File: src/rtl/seg_execute_muldiv_ctrl_if.sv
// ---------------------------------------------------------------------------
// seg_execute_muldiv_ctrl_if
//   Command/result bundle between the EX stage and the mul/div sequencer.
//   master : EX side (drives command, reads busy/done/HI/LO)
//   slave  : sequencer side
//   i_start/i_op/i_data_a/i_data_b : command and forwarded rs/rt operands
//   i_flush                        : abort in-flight op, suppress same-cycle start
//   o_busy/o_done/o_div0           : stall, completion pulse, divide-by-zero pulse
//   o_hi/o_lo                      : architectural HI/LO registers
// ---------------------------------------------------------------------------
interface seg_execute_muldiv_ctrl_if #(
    parameter int LEN   = 32,
    parameter int NB_OP = 3
);
    logic             i_start;
    logic [NB_OP-1:0] i_op;
    logic [LEN-1:0]   i_data_a;
    logic [LEN-1:0]   i_data_b;
    logic             i_flush;
    logic             o_busy;
    logic             o_done;
    logic [LEN-1:0]   o_hi;
    logic [LEN-1:0]   o_lo;
    logic             o_div0;

    modport master (
        output i_start, i_op, i_data_a, i_data_b, i_flush,
        input  o_busy, o_done, o_hi, o_lo, o_div0
    );

    modport slave (
        input  i_start, i_op, i_data_a, i_data_b, i_flush,
        output o_busy, o_done, o_hi, o_lo, o_div0
    );
endinterface

File: src/rtl/seg_execute_muldiv_ctrl.sv
// ---------------------------------------------------------------------------
// seg_execute_muldiv_ctrl
//   Iterative multiply/divide sequencer beside the EX stage. Runs a shift-add
//   multiply or restoring divide over LEN cycles (IDLE -> RUN -> FIX), owns
//   HI/LO and raises o_busy as a pipeline stall while an op is in flight.
//   Ports:
//     i_clk, i_rst : clock, synchronous active-high reset
//     bus (slave)  : command in, busy/done/div0/HI/LO out
//   Optional macro MDU_DIV0_DETECT_EN: divide by zero short-cuts straight to
//   FIX (HI=dividend, LO=all ones) and pulses o_div0 with o_done. Without it
//   a zero divisor runs the normal iteration and o_div0 is tied low.
// ---------------------------------------------------------------------------
module seg_execute_muldiv_ctrl #(
    parameter int LEN    = 32,
    parameter int NB_OP  = 3,
    parameter int NB_CNT = 6
) (
    input  logic                     i_clk,
    input  logic                     i_rst,
    seg_execute_muldiv_ctrl_if.slave bus
);
    localparam logic [NB_OP-1:0] OP_MULT  = NB_OP'(1);
    localparam logic [NB_OP-1:0] OP_MULTU = NB_OP'(2);
    localparam logic [NB_OP-1:0] OP_DIV   = NB_OP'(3);
    localparam logic [NB_OP-1:0] OP_DIVU  = NB_OP'(4);
    localparam logic [NB_OP-1:0] OP_MTHI  = NB_OP'(5);
    localparam logic [NB_OP-1:0] OP_MTLO  = NB_OP'(6);

    typedef enum logic [1:0] {IDLE, RUN, FIX} state_t;

    state_t            state;
    logic [NB_CNT-1:0] cnt;
    logic [2*LEN-1:0]  acc;     // mult: {partial, multiplier}; div: {rem, quot}
    logic [LEN-1:0]    opnd;    // multiplicand or divisor magnitude
    logic              is_div;
    logic              neg_p;   // negate product / quotient
    logic              neg_r;   // negate remainder
    logic              busy, done, div0;
    logic [LEN-1:0]    hi, lo;
`ifdef MDU_DIV0_DETECT_EN
    logic              div0_pend;
`endif

    // operand magnitudes for the incoming command
    logic           is_sgn, is_mul_op, is_div_op;
    logic [LEN-1:0] mag_a, mag_b;
    always_comb begin
        is_mul_op = (bus.i_op == OP_MULT) || (bus.i_op == OP_MULTU);
        is_div_op = (bus.i_op == OP_DIV)  || (bus.i_op == OP_DIVU);
        is_sgn    = (bus.i_op == OP_MULT) || (bus.i_op == OP_DIV);
        mag_a     = (is_sgn && bus.i_data_a[LEN-1]) ? -bus.i_data_a : bus.i_data_a;
        mag_b     = (is_sgn && bus.i_data_b[LEN-1]) ? -bus.i_data_b : bus.i_data_b;
    end

    // one iteration step of each algorithm, plus sign fix-up of the result
    logic [LEN:0]     mul_sum;
    logic [2*LEN:0]   div_sh;
    logic [LEN:0]     div_diff;
    logic [2*LEN-1:0] step_nxt;
    logic [2*LEN-1:0] prod_fix;
    logic [LEN-1:0]   fix_hi, fix_lo;
    always_comb begin
        mul_sum  = {1'b0, acc[2*LEN-1:LEN]} + (acc[0] ? {1'b0, opnd} : '0);
        div_sh   = {acc, 1'b0};
        div_diff = div_sh[2*LEN:LEN] - {1'b0, opnd};
        if (!is_div)
            step_nxt = {mul_sum, acc[LEN-1:1]};
        else if (!div_diff[LEN])   // trial subtraction fits: keep it, quotient bit 1
            step_nxt = {div_diff[LEN-1:0], div_sh[LEN-1:1], 1'b1};
        else
            step_nxt = div_sh[2*LEN-1:0];

        prod_fix = neg_p ? -acc : acc;
        if (is_div) begin
            fix_hi = neg_r ? -acc[2*LEN-1:LEN] : acc[2*LEN-1:LEN];
            fix_lo = neg_p ? -acc[LEN-1:0]     : acc[LEN-1:0];
        end else begin
            fix_hi = prod_fix[2*LEN-1:LEN];
            fix_lo = prod_fix[LEN-1:0];
        end
    end

    always_ff @(posedge i_clk) begin
        if (i_rst) begin
            state  <= IDLE;
            cnt    <= '0;
            acc    <= '0;
            opnd   <= '0;
            is_div <= 1'b0;
            neg_p  <= 1'b0;
            neg_r  <= 1'b0;
            busy   <= 1'b0;
            done   <= 1'b0;
            div0   <= 1'b0;
            hi     <= '0;
            lo     <= '0;
`ifdef MDU_DIV0_DETECT_EN
            div0_pend <= 1'b0;
`endif
        end else begin
            done <= 1'b0;
            div0 <= 1'b0;
            case (state)
                IDLE: begin
                    if (bus.i_start && !bus.i_flush) begin
                        if (is_mul_op || is_div_op) begin
                            cnt    <= '0;
                            is_div <= is_div_op;
                            neg_p  <= is_sgn && (bus.i_data_a[LEN-1] ^ bus.i_data_b[LEN-1]);
                            neg_r  <= is_sgn && bus.i_data_a[LEN-1];
                            acc    <= is_div_op ? {{LEN{1'b0}}, mag_a} : {{LEN{1'b0}}, mag_b};
                            opnd   <= is_div_op ? mag_b : mag_a;
                            busy   <= 1'b1;
                            state  <= RUN;
`ifdef MDU_DIV0_DETECT_EN
                            div0_pend <= 1'b0;
                            if (is_div_op && (bus.i_data_b == '0)) begin
                                // unsigned view of the raw dividend, no sign fix-up
                                acc       <= {bus.i_data_a, {LEN{1'b1}}};
                                neg_p     <= 1'b0;
                                neg_r     <= 1'b0;
                                div0_pend <= 1'b1;
                                state     <= FIX;
                            end
`endif
                        end else if (bus.i_op == OP_MTHI) begin
                            hi <= bus.i_data_a;
                        end else if (bus.i_op == OP_MTLO) begin
                            lo <= bus.i_data_a;
                        end
                    end
                end
                RUN: begin
                    if (bus.i_flush) begin
                        busy  <= 1'b0;
                        state <= IDLE;
                    end else begin
                        acc <= step_nxt;
                        cnt <= cnt + 1'b1;
                        if (cnt == NB_CNT'(LEN-1))
                            state <= FIX;
                    end
                end
                FIX: begin
                    busy  <= 1'b0;
                    state <= IDLE;
                    if (!bus.i_flush) begin
                        hi   <= fix_hi;
                        lo   <= fix_lo;
                        done <= 1'b1;
`ifdef MDU_DIV0_DETECT_EN
                        div0 <= div0_pend;
`endif
                    end
                end
                default: begin
                    busy  <= 1'b0;
                    state <= IDLE;
                end
            endcase
        end
    end

    assign bus.o_busy = busy;
    assign bus.o_done = done;
    assign bus.o_div0 = div0;
    assign bus.o_hi   = hi;
    assign bus.o_lo   = lo;
endmodule

File: src/flat_wrapper.sv
// flat-port wrapper written by rule: the top's interface ports become plain ports
module seg_execute_muldiv_ctrl_flat 
#(
    parameter int LEN    = 32,
    parameter int NB_OP  = 3,
    parameter int NB_CNT = 6
)
  (i_clk, i_rst, bus_i_start, bus_i_op, bus_i_data_a, bus_i_data_b, bus_i_flush, bus_o_busy, bus_o_done, bus_o_hi, bus_o_lo, bus_o_div0);
  seg_execute_muldiv_ctrl_if #(.LEN(LEN), .NB_OP(NB_OP)) bus_i ();
  input  logic i_clk;
  input  logic i_rst;
  input wire logic [$bits(bus_i.i_start)-1:0] bus_i_start;
  input wire logic [$bits(bus_i.i_op)-1:0] bus_i_op;
  input wire logic [$bits(bus_i.i_data_a)-1:0] bus_i_data_a;
  input wire logic [$bits(bus_i.i_data_b)-1:0] bus_i_data_b;
  input wire logic [$bits(bus_i.i_flush)-1:0] bus_i_flush;
  output wire logic [$bits(bus_i.o_busy)-1:0] bus_o_busy;
  output wire logic [$bits(bus_i.o_done)-1:0] bus_o_done;
  output wire logic [$bits(bus_i.o_hi)-1:0] bus_o_hi;
  output wire logic [$bits(bus_i.o_lo)-1:0] bus_o_lo;
  output wire logic [$bits(bus_i.o_div0)-1:0] bus_o_div0;
  assign bus_i.i_start = bus_i_start;
  assign bus_i.i_op = bus_i_op;
  assign bus_i.i_data_a = bus_i_data_a;
  assign bus_i.i_data_b = bus_i_data_b;
  assign bus_i.i_flush = bus_i_flush;
  assign bus_o_busy = bus_i.o_busy;
  assign bus_o_done = bus_i.o_done;
  assign bus_o_hi = bus_i.o_hi;
  assign bus_o_lo = bus_i.o_lo;
  assign bus_o_div0 = bus_i.o_div0;
  seg_execute_muldiv_ctrl #(.LEN(LEN), .NB_OP(NB_OP), .NB_CNT(NB_CNT)) u_core (.i_clk(i_clk), .i_rst(i_rst), .bus(bus_i));
endmodule
File: config.mk
export PLATFORM = ihp-sg13g2
export DESIGN_NAME = seg_execute_muldiv_ctrl_flat
export DESIGN_NICKNAME = d
export VERILOG_FILES = /design/src/rtl/seg_execute_muldiv_ctrl_if.sv /design/src/rtl/seg_execute_muldiv_ctrl.sv /design/src/flat_wrapper.sv
export SDC_FILE = /design/constraint.sdc
export NUM_CORES = 1
export LEC_CHECK = 0
export BUFFER_PORTS_ARGS = -buffer_cell sg13g2_buf_1
export CORE_ASPECT_RATIO = 1.4
export CORE_UTILIZATION = 40
export CTS_CLUSTER_DIAMETER = 40
export DETAILED_ROUTE_END_ITERATION = 10
export GPL_TIMING_DRIVEN = 0
export PLACE_DENSITY = 0.55
export SLEW_MARGIN = 20
export SYNTH_ARGS = -nofsm -noshare
export SYNTH_HDL_FRONTEND = slang
export SYNTH_SLANG_ARGS = --single-unit
File: constraint.sdc
create_clock -name i_clk -period 4.4 [get_ports i_clk]
set_clock_uncertainty 0.2 [all_clocks]
set_input_delay 0.44 -clock i_clk [delete_from_list [all_inputs] [get_ports i_clk]]
set_output_delay 0.44 -clock i_clk [all_outputs]
set_load 0.005 [all_outputs]
**Word-level counts from Yosys, hierarchy flattened**

Index checks and enable logic that the tools add are counted.

- Bits in registers: 173
- Bits of input ports: 71
- Output and inout port bits: 67
- Logic and storage cells: 100

- Add/sub/neg operators: 8
- Equality and inequality tests: 19
- Mux-type cells: 41
- Bitwise operators: 2
- Reductions and logical operators: 19

Operator list:

| cell | count |
|---|---|
| 32-bit 2-to-1 mux | 18 |
| 64-bit 2-to-1 mux | 6 |
| 32-bit negation | 4 |
| 32-bit case mux with 2 select lines | 2 |
| 64-bit case mux with 2 select lines | 1 |
| 64-bit negation | 1 |
| 32-bit by 33-bit adder with 33-bit output | 1 |
| 33-bit by 32-bit subtractor with 33-bit output | 1 |
| 6-bit 2-to-1 mux | 3 |
| 6-bit case mux with 2 select lines | 1 |
| 2-bit != test, second input constant | 5 |
| 3-bit == test, second input constant | 3 |
| 3-bit AND reduction | 3 |
| 2-bit 2-to-1 mux | 4 |
| 2-bit by 1-bit != test with 1-bit output, second input constant | 4 |
| 6-bit by 1-bit adder with 6-bit output, second input constant | 1 |
| 3-bit by 2-bit == test with 1-bit output, second input constant | 2 |
| 6-bit by 5-bit == test with 1-bit output, second input constant | 1 |
| 6-bit AND reduction | 1 |
| 5-bit AND reduction | 1 |
| 1-bit logical AND | 4 |
| 1-bit logical OR | 4 |
| 1-bit 2-to-1 mux | 4 |
| 2-bit case mux with 2 select lines | 1 |
| 12 further kinds | 13 |

**Depth between registers and ports, before layout**

Gate-level depths: netlist (run 1).

- Depth after elaboration: 8
- Depth in mapped cells: 20
- Depth with buffers taken out: 13

**Least setup slack after synthesis (run 1)**

Ideal clock, no wire load.

- Path type: input to register
- From: input bus_i_data_a[0]
- To: register u_core.acc[26]
- Library setup time: 0.126 ns
- Arrival time: 2.378 ns
- Data required time: 4.074 ns
- Slack: 1.697 ns
- Stages on the path: 18
- Path buffers: 6
- Cell sequence: buf_4 > or4_1 > buf_1 > nor4_2 > nand4_1 > buf_2 > nor4_2 > nand2b_1 > buf_4 > or4_1 > buf_2 > or4_1 > buf_1 > o21ai_1 > xor2_1 > nand2_1 > a21oi_1 > nor3_1

- Longest elaborated chain between the ends: 6

Ends and longest elaborated chain:

| element | line | RTL |
|---|---|---|
| start: declaration | flat_wrapper.sv:14 | `input wire logic [$bits(bus_i.i_data_a)-1:0] bus_i_data_a;` |
| 32-bit negation | seg_execute_muldiv_ctrl.sv:51 | `mag_a = (is_sgn && bus.i_data_a[LEN-1]) ? -bus.i_data_a : bus.i_data_a;` |
| 32-bit 2-to-1 mux | seg_execute_muldiv_ctrl.sv:51 |  |
| 32-bit 2-to-1 mux | seg_execute_muldiv_ctrl.sv:111 | `acc <= is_div_op ? {{LEN{1'b0}}, mag_a} : {{LEN{1'b0}}, mag_b};` |
| 64-bit 2-to-1 mux | seg_execute_muldiv_ctrl.sv:106 | `if (is_mul_op \|\| is_div_op) begin` |
| 64-bit 2-to-1 mux | seg_execute_muldiv_ctrl.sv:105 | `if (bus.i_start && !bus.i_flush) begin` |
| 64-bit case mux with 2 select lines | seg_execute_muldiv_ctrl.sv:103 | `case (state)` |
| end signal: assignment | seg_execute_muldiv_ctrl.sv:111 |  |
| end signal: assignment | seg_execute_muldiv_ctrl.sv:138 | `acc <= step_nxt;` |
| end: declaration | seg_execute_muldiv_ctrl.sv:33 | `logic [2*LEN-1:0] acc;` |

Every way passes these cells. The select of a mux whose other input is x is not followed.
A chain may end at the register's enable or synchronous reset.

**Worst setup path in the final report (run 1)**

- From: register u_core.acc[0]
- To: register u_core.acc[35]

- Longest elaborated chain between the ends: 5

Ends and longest elaborated chain:

| element | line | RTL |
|---|---|---|
| 32-bit 2-to-1 mux | seg_execute_muldiv_ctrl.sv:63 | `mul_sum = {1'b0, acc[2*LEN-1:LEN]} + (acc[0] ? {1'b0, opnd} : '0);` |
| 32-bit by 33-bit adder with 33-bit output | seg_execute_muldiv_ctrl.sv:63 |  |
| 64-bit 2-to-1 mux | seg_execute_muldiv_ctrl.sv:66 | `if (!is_div)` |
| 64-bit 2-to-1 mux | seg_execute_muldiv_ctrl.sv:134 | `if (bus.i_flush) begin` |
| 64-bit case mux with 2 select lines | seg_execute_muldiv_ctrl.sv:103 |  |

Every way passes these cells. The select of a mux whose other input is x is not followed.

==> results of run 1 <==
[critical path: cells and delay by family, from the launching register on]
family | cells | cell delay, ns
buffers and inverters | 15 | 3.13
AO/OA/AOI/OAI | 3 | 0.33
flip-flops | 1 | 0.19
XOR/XNOR | 1 | 0.13
[per-layer routing]
layer   track usage, %  part of all wire (%)  routed length (um)
Metal5               0                  0.27                 306
Metal4            3.42                    14               15700
Metal3            20.9                    39               44600
Metal2            38.3                    47               53600
[through the flow]
| stage | power (mW) | hold slack, ns |
|---|---|---|
| 3_3_place_gp | 2.98 | 0.0851 |
| 5_1_grt | 5.50 | 0.112 |
| 2_1_floorplan | 2.74 | 0.0778 |
| 3_5_place_dp | 3.04 | 0.0898 |
| 6_report | 5.35 | 0.0912 |
| 4_1_cts | 5.34 | 0.0960 |
[sequential cells by signal (all words and copies together), names as in the netlist]
| name | cells |
|---|---|
| u_core.is_div | 1 |
| u_core.neg_p | 1 |
| u_core.opnd | 32 |
| u_core.bus.o_done | 1 |
| u_core.cnt | 6 |
| u_core.bus.o_busy | 1 |
| u_core.acc | 64 |
| u_core.bus.o_hi | 32 |
| u_core.neg_r | 1 |
| u_core.state | 2 |
| u_core.bus.o_lo | 32 |
[report_power, final]
group	internal, mW	switching, mW
Clock	1.62	0.686
Combinational	0.282	0.554
Sequential	2.19	0.0104
[final cells by class]
| cell class | instances | area, sq um |
|---|---|---|
| plain buffers | 340 | 2800 |
| clock inverters | 13 | 70.8 |
| repair buffers | 289 | 2100 |
| fillers | 4885 | 39600 |
| multi-input cells | 1989 | 19000 |
| inverters | 71 | 386 |
| clock buffers | 49 | 2220 |
| tie cells | 174 | 1260 |
| flip-flops and latches | 173 | 8480 |
[synth_stat cells, drive strengths merged]
cell    number
nand2      376
buf        340
nor2       291
a21oi      255
o21ai      228
dfrbpq     173
xnor2      149
nand3      103
nor3        86
xor2        78
a22oi       76
inv         71
nand2b      60
nor2b       46
nor4        41
and2        33
a221oi      30
or2         30
a21o        23
nand4       21
mux2        17
and3        14
or4         14
or3          8
and4         6
nand3b       4
tiehi        1
tielo        1
[worst paths after layout]
| kind | start | endpoint | slack, ns | cells past startpoint |
|---|---|---|---|---|
| hold reg to reg | u_core.bus.o_hi[15] | u_core.bus.o_hi[15] | 0.09 | 2 |
| setup / recovery | u_core.acc[0] | u_core.acc[35] | 0.28 | 19 |
| setup reg to reg | u_core.acc[0] | u_core.acc[35] | 0.28 | 19 |
| hold / removal | u_core.bus.o_hi[15] | u_core.bus.o_hi[15] | 0.09 | 2 |
[what timing repair did]
item / CTS / global route
endpoints found under the hold margin: 0 / 0
gates resized for setup: 0 / 1
endpoints found under the setup margin: 0 / 6
[cells by family after synthesis]
family,Yosys count
compound gates,612
xor+xnor,227
buf+inv,411
flops,173
mux,17
other cells,2
simple gates,1133
==> metrics.cfg, run 1 <==
[global_route]
grt-ovfl-total = 0
grt_pass1_vias = 19200
gr-usage-all-layers_pct = 15.1
grt_max_degree = 17
grt_pass1_wl_um = 160000
antenna_found_initial = 1

[cts]
cts.clk_slew.worst_paths_ns = 0.02
cts_tree = done
h-tree-depth = 5
cts.sinks = 173
cts_made_buffers = 49
clk_latency_ns = 0.30
cts_setup_buffers = 0
clockBufferDepth = 3
hold_buffers = 0
cts_root_buf = buf_16

[final_layout]
area_delta_synth_final_pct = 18.4
stdcell_area_sq_mm = 0.0364
utilization_pct = 47.8
stdcell_count = 3098
nNetsFinal = 3158
final_common_cell = buf_1
layout-drive-gt1-share_pct = 4.29
final_cell_mix = buf_1 (558), nand2_1 (375), nor2_1 (289)
diodes = 0

[floorplanning]
core_sq_mm = 0.0760
ios = 138
fp.dieArea_sq_mm = 0.0977
start_util_pct = 40.4
fp.dieH_um = 363
rows = 86
die_x_um = 269
taps = 0

[worst_setup_path]
slowest_stage = buf_1
path_cells = buf_8 > buf_4 > buf_1 > buf_2 > buf_1 > buf_2 > buf_1 > buf_1 > buf_1 > buf_2 > buf_1 > buf_1 > buf_1 > buf_1 > buf_2 > a22oi_1 > xnor2_1 > a22oi_1 > a21oi_1
arrival_ns = 4.09
startpoint_type = register
critPathMaxStageDelay_ns = 0.30
crit_path_max_fanout = 8
end_kind = register
cp.required_ns = 4.37
path_common_cell = buf_1
worstSetupPathType = reg2reg

[worst_hold_path]
hold_class = reg2reg

[timing]
rsz0062_at_grt = no
worst_pin_slew_ns = 0.433
hold_violations = 0
finalMaxSlewViolations = 0
setup_viol_count_final = 0
min_period_ns = 4.12
finalCritPeriodShare_pct = 93.6
fanout_violations = 1
maxSlewHeadroom_pct = 82.7
finalSetupTns_ns = 0
setup_ws_ns = 0.282
max_freq_ghz = 0.243

[place]
place_ws_ns = 0.177
io_buffers = 108
hpwl_um = 96500
place_inst = 3036
gp_congestion = 0.534
dpl_cell_area_sq_mm = 0.0341

[yosys]
synthTopCellsByArea = dfrbpq_1 (28%), nand2_1 (8.9%), a21oi_1 (7.5%)
synthSimpleGateAreaFrac_pct = 30.9
synth-seq-area-share_pct = 27.6
synth-xor-area-share_pct = 10.7
avgSynthCellArea_sq_um = 11.9
synth_warnings = 1
synth_comb_area_leader = simple AND/OR/NAND/NOR gates
syn-instance-count = 2575
yosys.area.top_type = dfrbpq_1
synth-compound-area-share_pct = 19.3
synth_area_sq_mm = 0.0307
muxShareOfSynthArea_pct = 1.00
synth_cell_types = 37
ys_seq_elements = 173
yosysTopAreaCellShare_pct = 27.6

[drt]
ant_nets = 0
first_iter_violations = 2182
avgViaCountPerCell = 6.73
vias = 20900
drc = 0
drt_first_pass_iters = 5
avgRoutedWirePerCell_um = 36.9
wl_um = 114000

[run]
maxCapViolations = 0

[pwr]
ir_worst_vdd_mv = 6.72
power_density_mw_per_mm2 = 147
p_leak_nw = 2600

[outcome]
violations = fanout limit
outcome = complete, but fails checks

(Power assumes the default switching activity.)
==> run 2, diff against run 1 <==
--- a/config.mk
+++ b/config.mk
@@ -11,7 +11,6 @@
 export CTS_CLUSTER_DIAMETER = 40
 export DETAILED_ROUTE_END_ITERATION = 10
 export GPL_TIMING_DRIVEN = 0
-export PLACE_DENSITY = 0.55
 export SLEW_MARGIN = 20
 export SYNTH_ARGS = -nofsm -noshare
 export SYNTH_HDL_FRONTEND = slang
==> run 2 against run 1 <==
Compared with the run above: the run still ends with fanout limit unresolved; via count rose by 0.69%; non-clock buffer count did not move; combinational power barely moved; fmax fell by 2.1%; register-to-register slack got worse by 0.09 ns.
==> metrics.cfg, run 2 (synthesis gave the netlist of run 1 again) <==
[worst_setup_path]
end_kind = register  ; unchanged
cp_top_family = buffers and inverters  ; unchanged
worstRegToRegCells = 20  ; was 19
crit_path_max_fanout = 8  ; unchanged
startpoint_type = register  ; unchanged
arrival_ns = 4.16  ; was 4.09 ns
critPathMaxStageDelay_ns = 0.35  ; was 0.30 ns
cp.required_ns = 4.35  ; was 4.37 ns
worstReg2RegStart = u_core.acc[0]  ; unchanged
slowest_stage = buf_1  ; unchanged
r2r_end = u_core.acc[59]  ; was u_core.acc[35]
path_cells = buf_8 > buf_4 > buf_1 > buf_2 > buf_1 > buf_2 > buf_1 > buf_1 > buf_1 > buf_2 > buf_1 > buf_1 > buf_1 > buf_1 > buf_1 > nand4_1 > a21oi_1 > nand2b_1 > a221oi_1 > o21ai_1  ; was buf_8 > buf_4 > buf_1 > buf_2 > buf_1 > buf_2 > buf_1 > buf_1 > buf_1 > buf_2 > buf_1 > buf_1 > buf_1 > buf_1 > buf_2 > a22oi_1 > xnor2_1 > a22oi_1 > a21oi_1
path_buf_inv = 15  ; unchanged
path_common_cell = buf_1  ; unchanged
worstSetupPathType = reg2reg  ; unchanged
r2r_slack_ns = 0.20  ; was 0.28 ns

[timing]
rsz0062_at_grt = no  ; unchanged
finalSetupTns_ns = 0  ; unchanged
fanout_violations = 1  ; unchanged
setup_viol_count_final = 0  ; unchanged
min_period_ns = 4.20  ; was 4.12 ns
finalCritPeriodShare_pct = 95.6  ; was 93.6%
worst_pin_slew_ns = 0.434  ; was 0.433 ns
finalMaxSlewViolations = 0  ; unchanged
hold_violations = 0  ; unchanged
maxSlewHeadroom_pct = 82.7  ; about the same
max_freq_ghz = 0.238  ; was 0.243 GHz

[floorplanning]
ios = 138  ; unchanged
rows = 86  ; unchanged
core_sq_mm = 0.0760  ; unchanged
fp.dieArea_sq_mm = 0.0977  ; unchanged
start_util_pct = 40.4  ; unchanged
fp.dieH_um = 363  ; unchanged
taps = 0  ; unchanged
die_x_um = 269  ; unchanged

[cts]
clockBufferDepth = 3  ; unchanged
cts_resized = 0  ; unchanged
clk_latency_ns = 0.30  ; about the same
cts_setup_buffers = 0  ; unchanged
cts_tree = done  ; unchanged
h-tree-depth = 5  ; unchanged
cts.clk_slew.worst_paths_ns = 0.02  ; about the same
cts.sinks = 173  ; unchanged
hold_buffers = 0  ; unchanged
cts_root_buf = buf_16  ; unchanged
cts_made_buffers = 49  ; unchanged

[global_route]
grt_pass1_wl_um = 155000  ; was 160000 um
grt_pass1_vias = 19000  ; was 19200
antenna_found_initial = 0  ; was 1
gr-usage-all-layers_pct = 14.4  ; was 15.1%
grt-ovfl-total = 0  ; unchanged
grt_max_degree = 17  ; unchanged

[final_layout]
final_common_cell = buf_1  ; unchanged
largest_reg_flops = 64  ; unchanged
layout-drive-gt1-share_pct = 4.26  ; was 4.29%
final_cell_mix = buf_1 (559), nand2_1 (375), nor2_1 (289)  ; was buf_1 (558), nand2_1 (375), nor2_1 (289)
nNetsFinal = 3158  ; unchanged
diodes = 0  ; unchanged
num-fill-cells = 4752  ; was 4885
stdcell_area_sq_mm = 0.0364  ; about the same
multi_input_area_sq_mm = 0.0190  ; unchanged
seqCellArea_sq_mm = 0.00848  ; unchanged
top_register = u_core.acc  ; unchanged
area_delta_synth_final_pct = 18.4  ; about the same

[worst_hold_path]
min_path_cells = 2  ; unchanged
hold_path_end = u_core.bus.o_hi[11]  ; was u_core.bus.o_hi[15]
hold_class = reg2reg  ; unchanged
min_from = u_core.bus.o_hi[11]  ; was u_core.bus.o_hi[15]

[run]
maxCapViolations = 0  ; unchanged

[place]
gp_congestion = 0.558  ; was 0.534
io_buffers = 108  ; unchanged
hpwl_um = 92200  ; was 96500 um
dpl_cell_area_sq_mm = 0.0341  ; unchanged

[drt]
drt_first_pass_iters = 7  ; was 5
avgRoutedWirePerCell_um = 35.4  ; was 36.9 um
wl_um = 110000  ; was 114000 um
drc = 0  ; unchanged
ant_nets = 0  ; unchanged
first_iter_violations = 2310  ; was 2182
vias = 21000  ; was 20900
avgViaCountPerCell = 6.78  ; was 6.73

[outcome]
outcome = complete, but fails checks  ; unchanged
violations = fanout limit  ; unchanged

[pwr]
total_power_mw = 5.35  ; about the same
power_density_mw_per_mm2 = 147  ; about the same
p_leak_nw = 2620  ; was 2600 nW
ir_worst_vdd_mv = 8.48  ; was 6.72 mV

[run 2: changes by cell type in the layout (fill, tap and decap cells not counted)]
cell	delta
buf_1	+1
buf_2	-1
[run 2: area by class of cell]
cell class,instances,area share (%)
repair buffers,289,5.77
flip-flops and latches,173,23.3
inverters,71,1.06
clock buffers,49,6.11
multi-input cells,1989,52.4
clock inverters,13,0.195
tie cells,174,3.47
plain buffers,340,7.71
[run 2: tightest hold or removal path: stages (launching register included)]
cell and delay [ns]:
dfrbpq_1 0.17, nand2_1 0.03, a21oi_1 0.05
[run 2: layer usage]
| layer | routed length, um | up-vias | global-route usage, % |
|---|---|---|---|
| Metal1 | - | 9588 | - |
| Metal2 | 48300 | 9666 | 35.8 |
| Metal3 | 41000 | 1692 | 19.1 |
| Metal4 | 19900 | 54 | 5.07 |
| Metal5 | 318 | - | 0 |
[run 2: through the flow]
stage               hold WS [ns]  utilization (%)  std cells  setup slack, ns
floorplan                 0.0778                -       2747             1.70
global placement          0.0862             43.1       2855             1.18
detailed placement        0.0895             44.8       3036            0.285
CTS                       0.0965             47.8       3098            0.270
global route               0.107             47.8       3098           0.0308
finish                    0.0914             47.8       3098            0.196
[run 2: worst max path at each step]
stage                               start  cells past startpoint               to
final                       u_core.acc[0]                     20   u_core.acc[59]
after global routing        u_core.acc[0]                     20   u_core.acc[59]
after CTS                   u_core.acc[0]                     20   u_core.acc[59]
after detailed placement    u_core.acc[0]                     20   u_core.acc[59]
after global placement    bus_i_data_b[0]                     14  u_core.opnd[31]
after floorplan           bus_i_data_a[0]                     18   u_core.acc[26]
[run 2: power breakdown]
| part | total (mW) | internal [mW] | switching [mW] |
|---|---|---|---|
| clock | 2.31 | 1.62 | 0.689 |
| combinational | 0.834 | 0.282 | 0.551 |
| sequential | 2.20 | 2.19 | 0.0105 |
==> run 3, diff against run 2 <==
--- a/config.mk
+++ b/config.mk
@@ -8,6 +8,7 @@
 export BUFFER_PORTS_ARGS = -buffer_cell sg13g2_buf_1
 export CORE_ASPECT_RATIO = 1.4
 export CORE_UTILIZATION = 40
+export CTS_BUF_LIST = sg13g2_buf_8
 export CTS_CLUSTER_DIAMETER = 40
 export DETAILED_ROUTE_END_ITERATION = 10
 export GPL_TIMING_DRIVEN = 0
==> run 3 against run 2 <==
Compared with the run above: the flow still finishes with violations (fanout limit); clock-buffer cell count did not move; design area decreased by 2.9%; global-route usage is 0.068 points lower; critical path type unchanged.
==> metrics.cfg, run 3 (synthesis gave the netlist of run 1 again) <==
[outcome]
outcome = complete, but fails checks  ; unchanged
violations = fanout limit  ; unchanged

[pwr]
p_sw_mw = 1.11  ; was 1.25 mW
p_comb_share_pct = 18.9  ; was 15.6%
p_leak_nw = 2640  ; was 2620 nW
power_density_mw_per_mm2 = 125  ; was 147 mW/mm^2
pwr-share-seq_pct = 49.8  ; was 41.2%
power.internal_mw = 3.30  ; was 4.10 mW
p_sw_share_pct = 25.2  ; was 23.4%
ir_worst_vdd_mv = 3.33  ; was 8.48 mV
clkPwrFrac_pct = 31.3  ; was 43.2%

[floorplanning]
ios = 138  ; unchanged
fp.dieArea_sq_mm = 0.0977  ; unchanged
core_sq_mm = 0.0760  ; unchanged
start_util_pct = 40.4  ; unchanged
rows = 86  ; unchanged
taps = 0  ; unchanged
die_x_um = 269  ; unchanged
fp.dieH_um = 363  ; unchanged

[timing]
max_freq_ghz = 0.236  ; was 0.238 GHz
hold_violations = 0  ; unchanged
finalCritPeriodShare_pct = 96.4  ; was 95.6%
finalSetupTns_ns = 0  ; unchanged
worst_pin_slew_ns = 0.442  ; was 0.434 ns
maxSlewHeadroom_pct = 82.4  ; was 82.7%
fanout_violations = 1  ; unchanged
setup_viol_count_final = 0  ; unchanged
finalMaxSlewViolations = 0  ; unchanged
min_period_ns = 4.24  ; was 4.20 ns
rsz0062_at_grt = no  ; unchanged

[cts]
clockBufferDepth = 3  ; unchanged
cts_setup_buffers = 0  ; unchanged
cts_made_buffers = 49  ; unchanged
cts.sinks = 173  ; unchanged
hold_buffers = 0  ; unchanged
cts_tree = done  ; unchanged
cts_root_buf = buf_8  ; was buf_16
cts.clk_slew.worst_paths_ns = 0.03  ; was 0.02 ns
cts_resized = 0  ; unchanged
h-tree-depth = 5  ; unchanged
clk_latency_ns = 0.33  ; was 0.30 ns

[drt]
avgViaCountPerCell = 6.72  ; was 6.78
avgRoutedWirePerCell_um = 35.2  ; was 35.4 um
wl_um = 109000  ; was 110000 um
ant_nets = 0  ; unchanged
drt_first_pass_iters = 7  ; unchanged
drc = 0  ; unchanged
vias = 20800  ; was 21000
first_iter_violations = 2079  ; was 2310

[final_layout]
layout-drive-gt1-share_pct = 4.26  ; unchanged
top_register = u_core.acc  ; unchanged
largest_reg_flops = 64  ; unchanged
stdcell_count = 3098  ; unchanged
final_cell_mix = buf_1 (559), nand2_1 (375), nor2_1 (289)  ; unchanged
multi_input_area_sq_mm = 0.0190  ; unchanged
nNetsFinal = 3158  ; unchanged
seqCellArea_sq_mm = 0.00848  ; unchanged
area_delta_synth_final_pct = 14.9  ; was 18.4%
diodes = 0  ; unchanged
final_common_cell = buf_1  ; unchanged
num-fill-cells = 4875  ; was 4752

[worst_hold_path]
min_from = u_core.bus.o_hi[11]  ; unchanged
min_path_cells = 2  ; unchanged
hold_class = reg2reg  ; unchanged

[worst_setup_path]
worstReg2RegStart = u_core.acc[0]  ; unchanged
crit_path_max_fanout = 8  ; unchanged
worstRegToRegCells = 20  ; unchanged
critPathMaxStageDelay_ns = 0.34  ; was 0.35 ns
startpoint_type = register  ; unchanged
cp.required_ns = 4.38  ; was 4.35 ns
end_kind = register  ; unchanged
cp-startpoint = u_core.acc[0]  ; unchanged
crit_cells = 20  ; unchanged
arrival_ns = 4.22  ; was 4.16 ns
slowest_stage = buf_1  ; unchanged
path_common_cell = buf_1  ; unchanged
worstSetupPathType = reg2reg  ; unchanged
path_buf_inv = 15  ; unchanged
path_cells = buf_8 > buf_4 > buf_1 > buf_2 > buf_1 > buf_2 > buf_1 > buf_1 > buf_1 > buf_2 > buf_1 > buf_1 > buf_1 > buf_1 > buf_1 > nand4_1 > a21oi_1 > nand2b_1 > a221oi_1 > o21ai_1  ; unchanged
cp_top_family = buffers and inverters  ; unchanged

[global_route]
antenna_found_initial = 0  ; unchanged
gr-usage-all-layers_pct = 14.4  ; about the same
grt-ovfl-total = 0  ; unchanged
grt_pass1_vias = 19000  ; about the same
grt_max_degree = 17  ; unchanged
grt_pass1_wl_um = 154000  ; was 155000 um

[place]
place_inst = 3036  ; unchanged
hpwl_um = 92200  ; unchanged
io_buffers = 108  ; unchanged
gp_congestion = 0.558  ; unchanged

[run]
maxCapViolations = 0  ; unchanged

==> run 3: final cells by class <==
class	count	share of cell area (%)
Clock buffer	49	3.28
Tie cell	174	3.58
Clock inverter	13	0.201
Buffer	340	7.94
Inverter	71	1.10
Multi-Input combinational cell	1989	53.9
Sequential cell	173	24.0
Timing Repair Buffer	289	5.94
==> run 3: per-stage QoR <==
| step | total power [mW] | setup WS (ns) | utilization (%) | hold slack (ns) | cell area [sq um] |
|---|---|---|---|---|---|
| after floorplan | 2.74 | 1.70 | - | 0.0778 | 32000 |
| after CTS | 4.39 | 0.272 | 46.4 | 0.0983 | 35300 |
| final | 4.41 | 0.159 | 46.4 | 0.0932 | 35300 |
| after detailed placement | 3.03 | 0.285 | 44.8 | 0.0895 | 34100 |
| after global routing | 4.55 | 0.0230 | 46.4 | 0.109 | 35300 |
| after global placement | 2.96 | 1.18 | 43.1 | 0.0862 | 32700 |
==> run 3: worst paths after layout <==
check	to	slack [ns]
worst max-delay path	u_core.acc[59]	0.16
worst min-delay path	u_core.bus.o_hi[11]	0.09
worst max register to register	u_core.acc[59]	0.16
worst min register to register	u_core.bus.o_hi[11]	0.09
==> run 3: worst min-delay path: cells and delay by family (launching register included) <==
kind	cells	cell delay, ns
AND/OR/NAND/NOR	1	0.03
flip-flops	1	0.17
AO/OA/AOI/OAI	1	0.05
==> run 3: layer usage <==
layer | GRT usage [%] | wire length, um | vias to the layer above
Metal5 | 0 | 445 | -
Metal4 | 5.45 | 20100 | 64
Metal3 | 19.0 | 40700 | 1587
Metal2 | 35.3 | 47700 | 9591
Metal1 | - | - | 9590
==> run 3: power by group through the flow <==
stage               Combinational, mW  Sequential (mW)  Clock, mW
finish                          0.835             2.20       1.38
global route                    0.902             2.20       1.45
CTS                             0.813             2.20       1.38
detailed placement              0.809             2.22          0
global placement                0.747             2.22          0
floorplan                       0.524             2.21          0
